File: src/rtl/mult_div.sv
// rtl/mult_div.sv - iterative signed multiply (radix-2 Booth) / divide (restoring) unit
module mult_div #(
  parameter int WIDTH = 32
) (
  input  logic             clk,
  input  logic             reset,
  input  logic             start,
  input  logic             op,
  input  logic [WIDTH-1:0] a,
  input  logic [WIDTH-1:0] b,
  output logic             busy,
  output logic             done,
  output logic             div_zero,
  output logic [WIDTH-1:0] hi,
  output logic [WIDTH-1:0] lo
);

  localparam int CW = $clog2(WIDTH) + 1;

  typedef enum logic [1:0] {IDLE, RUN, DZ} state_t;

  state_t           state, state_nxt;
  logic [CW-1:0]    count;
  logic             op_r, neg_q, neg_r, qbit;
  logic [WIDTH:0]   acc;
  logic [WIDTH-1:0] qr, m;

  logic [WIDTH:0]   acc_nxt, booth_sum, shifted, diff;
  logic [WIDTH-1:0] qr_nxt, res_hi, res_lo, abs_a, abs_b;
  logic             qbit_nxt, last_iter;

  assign abs_a     = a[WIDTH-1] ? -a : a;
  assign abs_b     = b[WIDTH-1] ? -b : b;
  assign last_iter = (count == CW'(1));
  assign busy      = (state != IDLE);

  always_comb begin
    state_nxt = state;
    case (state)
      IDLE:    if (start) state_nxt = (op && b == '0) ? DZ : RUN;
      RUN:     if (last_iter) state_nxt = IDLE;
      DZ:      state_nxt = IDLE;
      default: state_nxt = IDLE;
    endcase
  end

  // One iteration: Booth uses {acc, qr, qbit}; division shifts the dividend out of qr into acc.
  always_comb begin
    acc_nxt   = acc;
    qr_nxt    = qr;
    qbit_nxt  = qbit;
    booth_sum = acc;
    shifted   = '0;
    diff      = '0;
    if (!op_r) begin
      case ({qr[0], qbit})
        2'b01:   booth_sum = acc + {m[WIDTH-1], m};
        2'b10:   booth_sum = acc - {m[WIDTH-1], m};
        default: booth_sum = acc;
      endcase
      {acc_nxt, qr_nxt, qbit_nxt} = {booth_sum[WIDTH], booth_sum, qr};
    end else begin
      shifted = {acc[WIDTH-1:0], qr[WIDTH-1]};
      diff    = shifted - {1'b0, m};
      if (diff[WIDTH]) begin
        acc_nxt = shifted;
        qr_nxt  = {qr[WIDTH-2:0], 1'b0};
      end else begin
        acc_nxt = diff;
        qr_nxt  = {qr[WIDTH-2:0], 1'b1};
      end
    end
  end

  always_comb begin
    res_hi = acc_nxt[WIDTH-1:0];
    res_lo = qr_nxt;
    if (op_r) begin
      res_lo = neg_q ? -qr_nxt : qr_nxt;
      res_hi = neg_r ? -acc_nxt[WIDTH-1:0] : acc_nxt[WIDTH-1:0];
    end
  end

  always_ff @(posedge clk or negedge reset) begin
    if (!reset) begin
      state    <= IDLE;
      count    <= '0;
      op_r     <= 1'b0;
      neg_q    <= 1'b0;
      neg_r    <= 1'b0;
      qbit     <= 1'b0;
      acc      <= '0;
      qr       <= '0;
      m        <= '0;
      hi       <= '0;
      lo       <= '0;
      done     <= 1'b0;
      div_zero <= 1'b0;
    end else begin
      state    <= state_nxt;
      done     <= 1'b0;
      div_zero <= 1'b0;
      case (state)
        IDLE: begin
          if (start) begin
            op_r  <= op;
            count <= CW'(WIDTH);
            acc   <= '0;
            qbit  <= 1'b0;
            if (op) begin
              qr    <= abs_a;
              m     <= abs_b;
              neg_q <= a[WIDTH-1] ^ b[WIDTH-1];
              neg_r <= a[WIDTH-1];
            end else begin
              qr    <= b;
              m     <= a;
              neg_q <= 1'b0;
              neg_r <= 1'b0;
            end
          end
        end
        RUN: begin
          acc   <= acc_nxt;
          qr    <= qr_nxt;
          qbit  <= qbit_nxt;
          count <= count - CW'(1);
          if (last_iter) begin
            done <= 1'b1;
            hi   <= res_hi;
            lo   <= res_lo;
          end
        end
        DZ: begin
          done     <= 1'b1;
          div_zero <= 1'b1;
        end
        default: ;
      endcase
    end
  end

endmodule

File: config.mk
export PLATFORM = asap7
export DESIGN_NAME = mult_div
export DESIGN_NICKNAME = d
export VERILOG_FILES = /design/src/rtl/mult_div.sv
export SDC_FILE = /design/constraint.sdc
export NUM_CORES = 1
export LEC_CHECK = 0
export ABC_AREA = 1
export BUFFER_PORTS_ARGS = -buffer_cell BUFx2_ASAP7_75t_R
export CAP_MARGIN = 30
export CORE_MARGIN = 1
export CORE_UTILIZATION = 48
export CORNER = TC
export DETAILED_ROUTE_END_ITERATION = 12
export GPL_ROUTABILITY_DRIVEN = 0
export MAX_ROUTING_LAYER = M5
export PLACE_DENSITY = 0.67
export SLEW_MARGIN = 20
export SYNTH_ARGS = -nofsm -noshare
export SYNTH_HDL_FRONTEND = slang
export SYNTH_SLANG_ARGS = --single-unit
File: constraint.sdc
# times in ps, capacitances in fF
create_clock -name clk -period 2190 [get_ports clk]
set_clock_uncertainty 5 [all_clocks]
set_input_delay 219 -clock clk [delete_from_list [all_inputs] [get_ports clk]]
set_output_delay 219 -clock clk [all_outputs]
set_load 0.5 [all_outputs]
==> results of run 1 <==
==> routing by layer <==
metal | GRT usage | routed length, um | vias to the layer above
M2 | 0.338 | 3350 | 14400
M7 | - | 0 | -
M5 | 0.0206 | 165 | 0
M4 | 0.0338 | 1050 | 136
M1 | - | - | 9534
M3 | 0.270 | 4220 | 1846
M6 | - | 0 | 0
==> final cells by class <==
cell class,count,area (um2)
Tap cell,238,6.94
Timing Repair Buffer,155,12.1
Multi-Input combinational cell,2104,224
Tie cell,175,7.65
Sequential cell,175,66.3
Clock inverter,13,2.95
Clock buffer,19,5.72
Fill cell,3647,318
Inverter,426,18.9
==> stage by stage <==
stage | cell area, um2 | setup WS [ps] | util | hold WS, ps
after floorplan | 330 | 1470 | - | 49.8
after global placement | 336 | 1380 | 0.506 | 51.8
after detailed placement | 336 | 1363 | 0.506 | 52.7
after CTS | 345 | 1364 | 0.519 | 52.3
after global routing | 345 | 1330 | 0.520 | 52.5
final | 345 | 1357 | 0.520 | 51.8
==> sequential cells by signal (all words and copies together), names as in the netlist <==
| name | count |
|---|---|
| acc | 33 |
| qbit | 1 |
| hi | 32 |
| op_r | 1 |
| m | 32 |
| neg_r | 1 |
| state | 2 |
| div_zero | 1 |
| count | 6 |
| done | 1 |
| neg_q | 1 |
| qr | 32 |
| lo | 32 |
==> placed cells by master (no fill, tap or decap), types with 16 or more instances in the layout <==
| master | n |
|---|---|
| INVx1 | 409 |
| NOR2x1 | 318 |
| NAND2x1 | 317 |
| AO21x1 | 262 |
| OAI21x1 | 247 |
| AOI21x1 | 240 |
| DFFASRHQNx1 | 175 |
| TIEHIx1 | 175 |
| BUFx2 | 133 |
| OA21x2 | 130 |
| XOR2x2 | 117 |
| AND2x2 | 104 |
| AND3x1 | 65 |
| AOI22x1 | 43 |
| NAND3x1 | 38 |
| XNOR2x2 | 36 |
| AO32x1 | 29 |
| OR3x1 | 24 |
| NAND2x2 | 22 |
| BUFx3 | 17 |
| INVx2 | 16 |
| OR2x2 | 16 |
| OAI22x1 | 16 |
| NOR2x2 | 16 |
| BUFx16f | 16 |
==> final timing paths <==
kind	endpoint	slack, ps	depth (start not counted)
min in group asynchronous	acc[30]	148	1
worst max register to register	hi[24]	1357	21
worst min-delay path	lo[26]	52	1
worst min register to register	lo[26]	52	1
max in group asynchronous	m[8]	1856	2
worst max-delay path	hi[24]	1357	21
==> cell families after synthesis <==
kind of cell	count (synthesis)
buf+inv	572
compound gates	993
other cells	1
fa+ha+maj	6
flops	175
xor+xnor	154
simple gates	951
==> metrics.yaml, run 1 <==
synth.area.top_cells: "DFFASRHQNx1 (21%), OAI21x1 (8.9%), AOI21x1 (8.7%), NOR2x1 (8.6%), NAND2x1 (8.6%)"
cp_cell_sequence: "INVx1, NAND2x1, BUFx3, OAI21x1, NAND2x1, AOI21x1, NOR2x1, NOR2x1, AOI21x1, NAND2x1, OAI21x1, AND2x2, OAI21x1, NAND2x1, NOR2x1, NAND2x1, NOR2x2, NAND2x2, OAI21x1, OA211x2, AOI21x1"
fin_nets: 3125
cp-startpoint: "qr[0]"
cts_buffers: 17
drt_iter0_drc: 538
yosys.area.top_type: "DFFASRHQNx1"
synth-xor-area-share: 0.0767
core_um2: 663
cts_tree: "built"
tns_ps: 0
clk_latency_ps: 92
synth-simple-area-share: 0.279
ys_seq_area_frac: 0.206
clock-sinks: 175
post-route-period-util: 0.380
synth_warnings: 1
dp_cells: 3271
ys_types: 48
grt_max_degree: 118
avgSynthCellArea_um2: 0.113
worst_slew_pin_slew_ps: 278
crit_fanout: 31
grt_setup_unrepaired: "false"
synth_comb_area_leader: "compound AO/OA/AOI/OAI gates"
critPathBufInv: 2
dpl.hpwl_um: 6960
wire_per_inst_um: 2.66
netlist_area_um2: 322
synthTopCellsByCount: "INVx1 (413), NOR2x1 (318), NAND2x1 (317)"
wirelength_um: 8790
worstPathRequired_ps: 2249
portBuffers: 134
critPathCaptureType: "flip-flop"
syn_to_final_growth_pct: 7.10
max_freq_mhz: 1200
fin_cells: 3305
slew_viol_final: 0
ioPinCount: 135
diodes: 0
crit_slowest_cell: "NAND2x1"
hold_viol: 0
grt_overflow: 0
grt_pass1_vias: 23000
die_h_um: 27.9
vias: 25900
cts_resized: 0
min_path_type: "reg2reg"
row_count: 95
path_class: "reg2reg"
rr_startpoint: "qr[0]"
synth_compound_area_frac: 0.338
start_util: 0.486
drv_cap: 0
status: "completed"
crit_top_cell: "NAND2x1"
drc: 0
die_area_um2: 779
root_buffer: "BUFx8"
async_reset_ff_frac: 1.00
min_period_ps: 833
synth_top_area_frac: 0.206
synth_fa_ha_area_frac: 0.00312
hp-start: "lo[26]"
yosysMostFrequentCell: "INVx1"
cts.path.max_buffers: 2
slew_headroom: 0.132
cts_max_level: 4
post_route_cells_drive_above_1_share: 0.216
critical_path_arrival_ps: 892
grt_usage: 0.177
firstDrtPassIters: 5
clkTransAtPathRegs_ps: 18
synthFlopType: "DFFASRHQNx1"
grt_first_pass_wirelength_um: 13100
setup_violations: 0
critical_path.top_delay_family: "simple AND/OR/NAND/NOR gates"
cp_slowest_stage_delay_ps: 98
postCtsSetupRepairBufs: 0
cts-hold-fix-buffers: 0
die_x_um: 27.9
syn_inst: 2852
via_per_inst: 7.83
synth-seq-cells: 175
antenna_left: 0
cp-start-kind: "flip-flop"
Power of run 1 is not shown: default switching activity piles up to over one toggle a cycle in this logic, so the estimate is an artifact.
==> run 2, diff against run 1 <==
- PLACE_DENSITY: 0.67 -> 0.7
- clock period: 2190 -> 710 ps (I/O delays scaled with it)
==> run 2 against run 1 <==
- sequential share of layout area decreased by 0.42 points
- via count increased by 1.3%
- routed wire length decreased by 0.60%
- register-to-register slack got worse by 1300 ps
- largest cell class unchanged
- final cell count increased by 2.0%
- critical path depth increased by 3
- die area unchanged
- flip-flop and latch count unchanged
==> metrics.yaml, run 2 (synthesis results as in run 1) <==
top_register: "acc"
clk_latency_ps: 96  # +4 ps
drc: 0  # unchanged
nFillCells: 3552  # -2.6%
cp-start-kind: "flip-flop"
drt_iter0_drc: 574  # +6.7%
crit_top_cell: "NAND2x1"
start_util: 0.486  # unchanged
cts.path.max_buffers: 2  # unchanged
fin_nets: 3192  # +2.1%
worst_slew_pin_slew_ps: 232  # -45.3 ps
ioPinCount: 135  # unchanged
worstPathRequired_ps: 774  # -1475 ps
cts_buffers: 17  # unchanged
crit_slowest_cell: "DFFASRHQNx1"
grt_setup_unrepaired: "false"
cts_max_level: 4  # unchanged
via_per_inst: 7.77  # -0.76%
cts_tree: "built"
tns_ps: 0  # unchanged
diodes: 0  # unchanged
grt_max_degree: 96  # -19%
largest_register_ffs: 33  # unchanged
wirelength_um: 8730  # -0.60%
slew_viol_final: 0  # unchanged
setup_violations: 0  # unchanged
critical_path_arrival_ps: 764  # -129 ps
ff2ff_setup_slack_ps: 11  # -1346 ps
min_period_ps: 699  # -134 ps
max_freq_mhz: 1430  # +19%
slew_headroom: 0.274  # +0.141
antenna_left: 0  # unchanged
finalCoreUtilization: 0.532  # +0.0116
final_common_cell: "INVx1"
dpl.hpwl_um: 7130  # +2.5%
cp_cell_sequence: "INVx1, NAND2x1, BUFx10, NAND2x1, NOR2x1, OAI21x1, NAND2x2, NOR2x1, NAND3x1, AOI21x1, NOR2x1, INVx1, AND2x2, OAI21x1, NAND2x1, NOR2x1, NAND2x1, NOR2x2, NAND2x2, INVx2, AO21x2, NAND2x1, AOI21x1, AOI21x1"
root_buffer: "BUFx8"
path_class: "reg2reg"
grt_pass1_vias: 23500  # +2.4%
regArea_um2: 66.3  # unchanged
grt_usage: 0.177  # +0.000407
firstDrtPassIters: 4  # -1
hold_viol: 0  # unchanged
die_h_um: 27.9  # unchanged
post_route_cells_drive_above_1_share: 0.234  # +0.0174
r2r_end: "hi[30]"
min_path_type: "in2async"
clkTransAtPathRegs_ps: 16  # -2 ps
grt_first_pass_wirelength_um: 13200  # +0.57%
rr_startpoint: "qr[0]"
post-route-period-util: 0.985  # +0.605
row_count: 95  # unchanged
vias: 26200  # +1.3%
grt_overflow: 0  # unchanged
drv_cap: 0  # unchanged
cp_slowest_stage_delay_ps: 76  # -22 ps
syn_to_final_growth_pct: 9.48
multi_input_area_um2: 225  # about the same
wire_per_inst_um: 2.59  # -2.6%
crit_fanout: 46  # +48%
clock-sinks: 175  # unchanged
critPathCaptureType: "flip-flop"
die_x_um: 27.9  # unchanged
cp-startpoint: "qr[0]"
status: "completed"
worstRegToRegCells: 24  # +14%
core_um2: 663  # unchanged
die_area_um2: 779  # unchanged
layout.cells.most_common_list: "INVx1 (409), NAND2x1 (317), NOR2x1 (317)"
portBuffers: 134  # unchanged
[run 2: cell types whose count changed in the layout (fill, tap and decap cells not counted), sizes merged]
| cell | previous run | this run |
|---|---|---|
| CKINVDC | 6 | 8 |
| INV | 433 | 432 |
| BUF | 174 | 240 |
[run 2: area by class of cell]
class | instances | share of cell area
tap | 238 | 0.0197
clock inverter | 14 | 0.0102
multi-input combinational | 2104 | 0.637
timing repair buffer | 222 | 0.0546
tie | 175 | 0.0217
sequential | 175 | 0.188
inverter | 426 | 0.0536
clock buffer | 18 | 0.0156
[run 2: how the worst max path moves through the flow]
stage,endpoint,depth (start not counted)
after global placement,hi[30],23
after global routing,hi[30],24
after CTS,hi[28],23
final,hi[30],24
after floorplan,hi[30],28
after detailed placement,hi[30],23
[run 2: through the flow]
stage               hold slack, ps  instances  worst slack [ps]  cell area (um2)
CTS                          0.470       3363              22.4              351
finish                        8.05       3372              10.5              353
global route                  9.77       3372              3.87              353
detailed placement            52.0       3331              18.5              342
floorplan                     44.8       3026             0.229              330
global placement              52.1       3329              23.7              341
[run 2: what timing repair did]
item                                    CTS  global route
endpoints found under the hold margin     0            12
hold buffers                              0             1
endpoints found under the setup margin    0             7
setup buffers                             0             3
resized for setup                         0             1
[run 2: worst max-delay path: cells and delay by family (launching register included)]
| family | cells | cell delay (ps) |
|---|---|---|
| AOI/OAI and AO/OA | 6 | 130 |
| DFF | 1 | 76 |
| and+or+nand+nor | 14 | 338 |
| buffers and inverters | 4 | 91 |
[run 2: routing by layer]
metal / routed length, um / vias up / track usage
M1: - / 9665 / -
M2: 3140 / 14500 / 0.328
M3: 4230 / 1891 / 0.272
M4: 1110 / 189 / 0.0371
M5: 250 / 0 / 0.0282
M6: 0 / 0 / -
M7: 0 / - / -
Power of run 2 is left out for the same reason.
==> run 3, diff against run 2 <==
- PLACE_DENSITY: 0.7 -> default
- PLACE_DENSITY_LB_ADDON: default -> 0.12
==> run 3 against run 2 <==
- routed wire length up 3.2%
- sequential share of layout area up 0.097 points
- critical path depth down 4
- worst hold slack worse by 1.7 ps
- die area unchanged
- core utilization down 0.27 points
- largest cell class unchanged
- highest routed layer unchanged
==> metrics.yaml, run 3 (synthesis results as in run 1) <==
fin_cells: 3376  # +0.12%
setup_violations: 0  # unchanged
status: "completed"
cp-start-kind: "flip-flop"
path_class: "reg2reg"
critPathCaptureType: "flip-flop"
min_path_type: "in2async"
slew_headroom: 0.238  # -0.0362
top_register: "acc"
tns_ps: 0  # unchanged
worst_slew_pin_slew_ps: 244  # +11.6 ps
layout.cells.most_common_list: "INVx1 (409), NOR2x1 (318), NAND2x1 (316)"
syn_to_final_growth_pct: 8.92
root_buffer: "BUFx8"
grt_setup_unrepaired: "false"
portBuffers: 134  # unchanged
worstRegToRegCells: 20  # -17%
core_um2: 663  # unchanged
clk_latency_ps: 93  # -3 ps
largest_register_ffs: 33  # unchanged
drv_cap: 0  # unchanged
wirelength_um: 9010  # +3.2%
cts_max_level: 4  # unchanged
via_per_inst: 7.67  # -1.3%
post_route_cells_drive_above_1_share: 0.235  # +0.000977
drc: 0  # unchanged
wire_per_inst_um: 2.67  # +3.0%
grt_usage: 0.182  # +0.00466
worstPathRequired_ps: 771  # -3 ps
die_area_um2: 779  # unchanged
ff2ff_setup_slack_ps: 23  # +13 ps
diodes: 0  # unchanged
nFillCells: 3772  # +6.2%
crit_fanout: 46  # unchanged
dp_cells: 3336  # +0.15%
slew_viol_final: 0  # unchanged
holdWs_ps: 6.35  # -1.70 ps
firstDrtPassIters: 4  # unchanged
wirelength_m2_um: 3590  # +14%
rr_startpoint: "qr[0]"
ioPinCount: 135  # unchanged
grt_overflow: 0  # unchanged
critical_path_arrival_ps: 748  # -16 ps
max_freq_mhz: 1460  # +1.9%
grt_first_pass_wirelength_um: 13300  # +1.4%
finalCoreUtilization: 0.529  # -0.00272
clkTransAtPathRegs_ps: 16  # about the same
cts_buffers: 17  # unchanged
cts_tree: "built"
grt_max_degree: 118  # +23%
start_util: 0.486  # unchanged
min_period_ps: 687  # -12.8 ps
die_h_um: 27.9  # unchanged
cts.path.max_buffers: 2  # unchanged
clock-sinks: 175  # unchanged
final_common_cell: "INVx1"
antenna_left: 0  # unchanged
wl_m4_um: 943  # -15%
row_count: 95  # unchanged
drt_iter0_drc: 534  # -7.0%
r2r_end: "hi[25]"
die_x_um: 27.9  # unchanged
post-route-period-util: 0.967  # -0.0180
hold_viol: 0  # unchanged
fin_nets: 3197  # +0.16%
dpl.hpwl_um: 7370  # +3.5%
vias: 25900  # -1.2%
wl_m3_um: 4330  # +2.4%
grt_pass1_vias: 22700  # -3.6%
[run 3: how the worst max path moves through the flow]
stage	from	to	slack [ps]	depth (start not counted)
6_report	qr[0]	hi[25]	23	20
5_1_grt	m[0]	hi[30]	0.5	25
4_1_cts	m[2]	hi[28]	18	23
3_5_place_dp	m[2]	hi[28]	18	23
3_3_place_gp	m[2]	hi[28]	29	23
2_1_floorplan	qr[0]	hi[30]	0.2	28
[run 3: timing repair]
item                       CTS  global route
hold endpoints to repair    34             0
setup endpoints to repair    0             7
resized for setup            0             1
setup buffers                0             8
hold buffers                 1             0
[run 3: layer usage]
layer,global-route usage,vias to the layer above,share of wire
M2,0.351,14500,0.40
M6,-,0,0
M3,0.277,1639,0.48
M5,0.0194,0,0.016
M7,-,-,0
M1,-,9674,-
M4,0.0338,119,0.10
[run 3: final cells by class]
class | instances | area (um2) | share of cell area
clock buffer | 22 | 6.14 | 0.0175
clock inverter | 9 | 1.53 | 0.00436
inverter | 426 | 18.9 | 0.0539
multi-input combinational | 2104 | 225 | 0.640
sequential | 175 | 66.3 | 0.189
tap | 238 | 6.94 | 0.0198
tie | 175 | 7.65 | 0.0218
timing repair buffer | 227 | 18.9 | 0.0538
[run 3: metrics by stage]
stage / setup WS, ps / area, um2
CTS: 18.0 / 350
global placement: 29.2 / 342
finish: 23.3 / 351
floorplan: 0.229 / 330
global route: 0.516 / 351
detailed placement: 18.4 / 342
[run 3: worst max-delay path, stage by stage (launching register included)]
cell         delay, ps
DFFASRHQNx1         65
INVx1               21
NAND2x1             24
BUFx10              36
OAI21x1             68
AND2x2              41
OAI21x1             26
INVx1               18
OAI21x1             23
OAI21x1             25
NOR2x1              23
AOI21x1             26
AOI21x1             20
NAND2x1             19
AOI21x1             28
INVx1               20
OR4x1               42
OAI21x1             40
NAND2x2             16
OR2x2               27
AOI21x1             11
Power of run 3 is left out for the same reason.
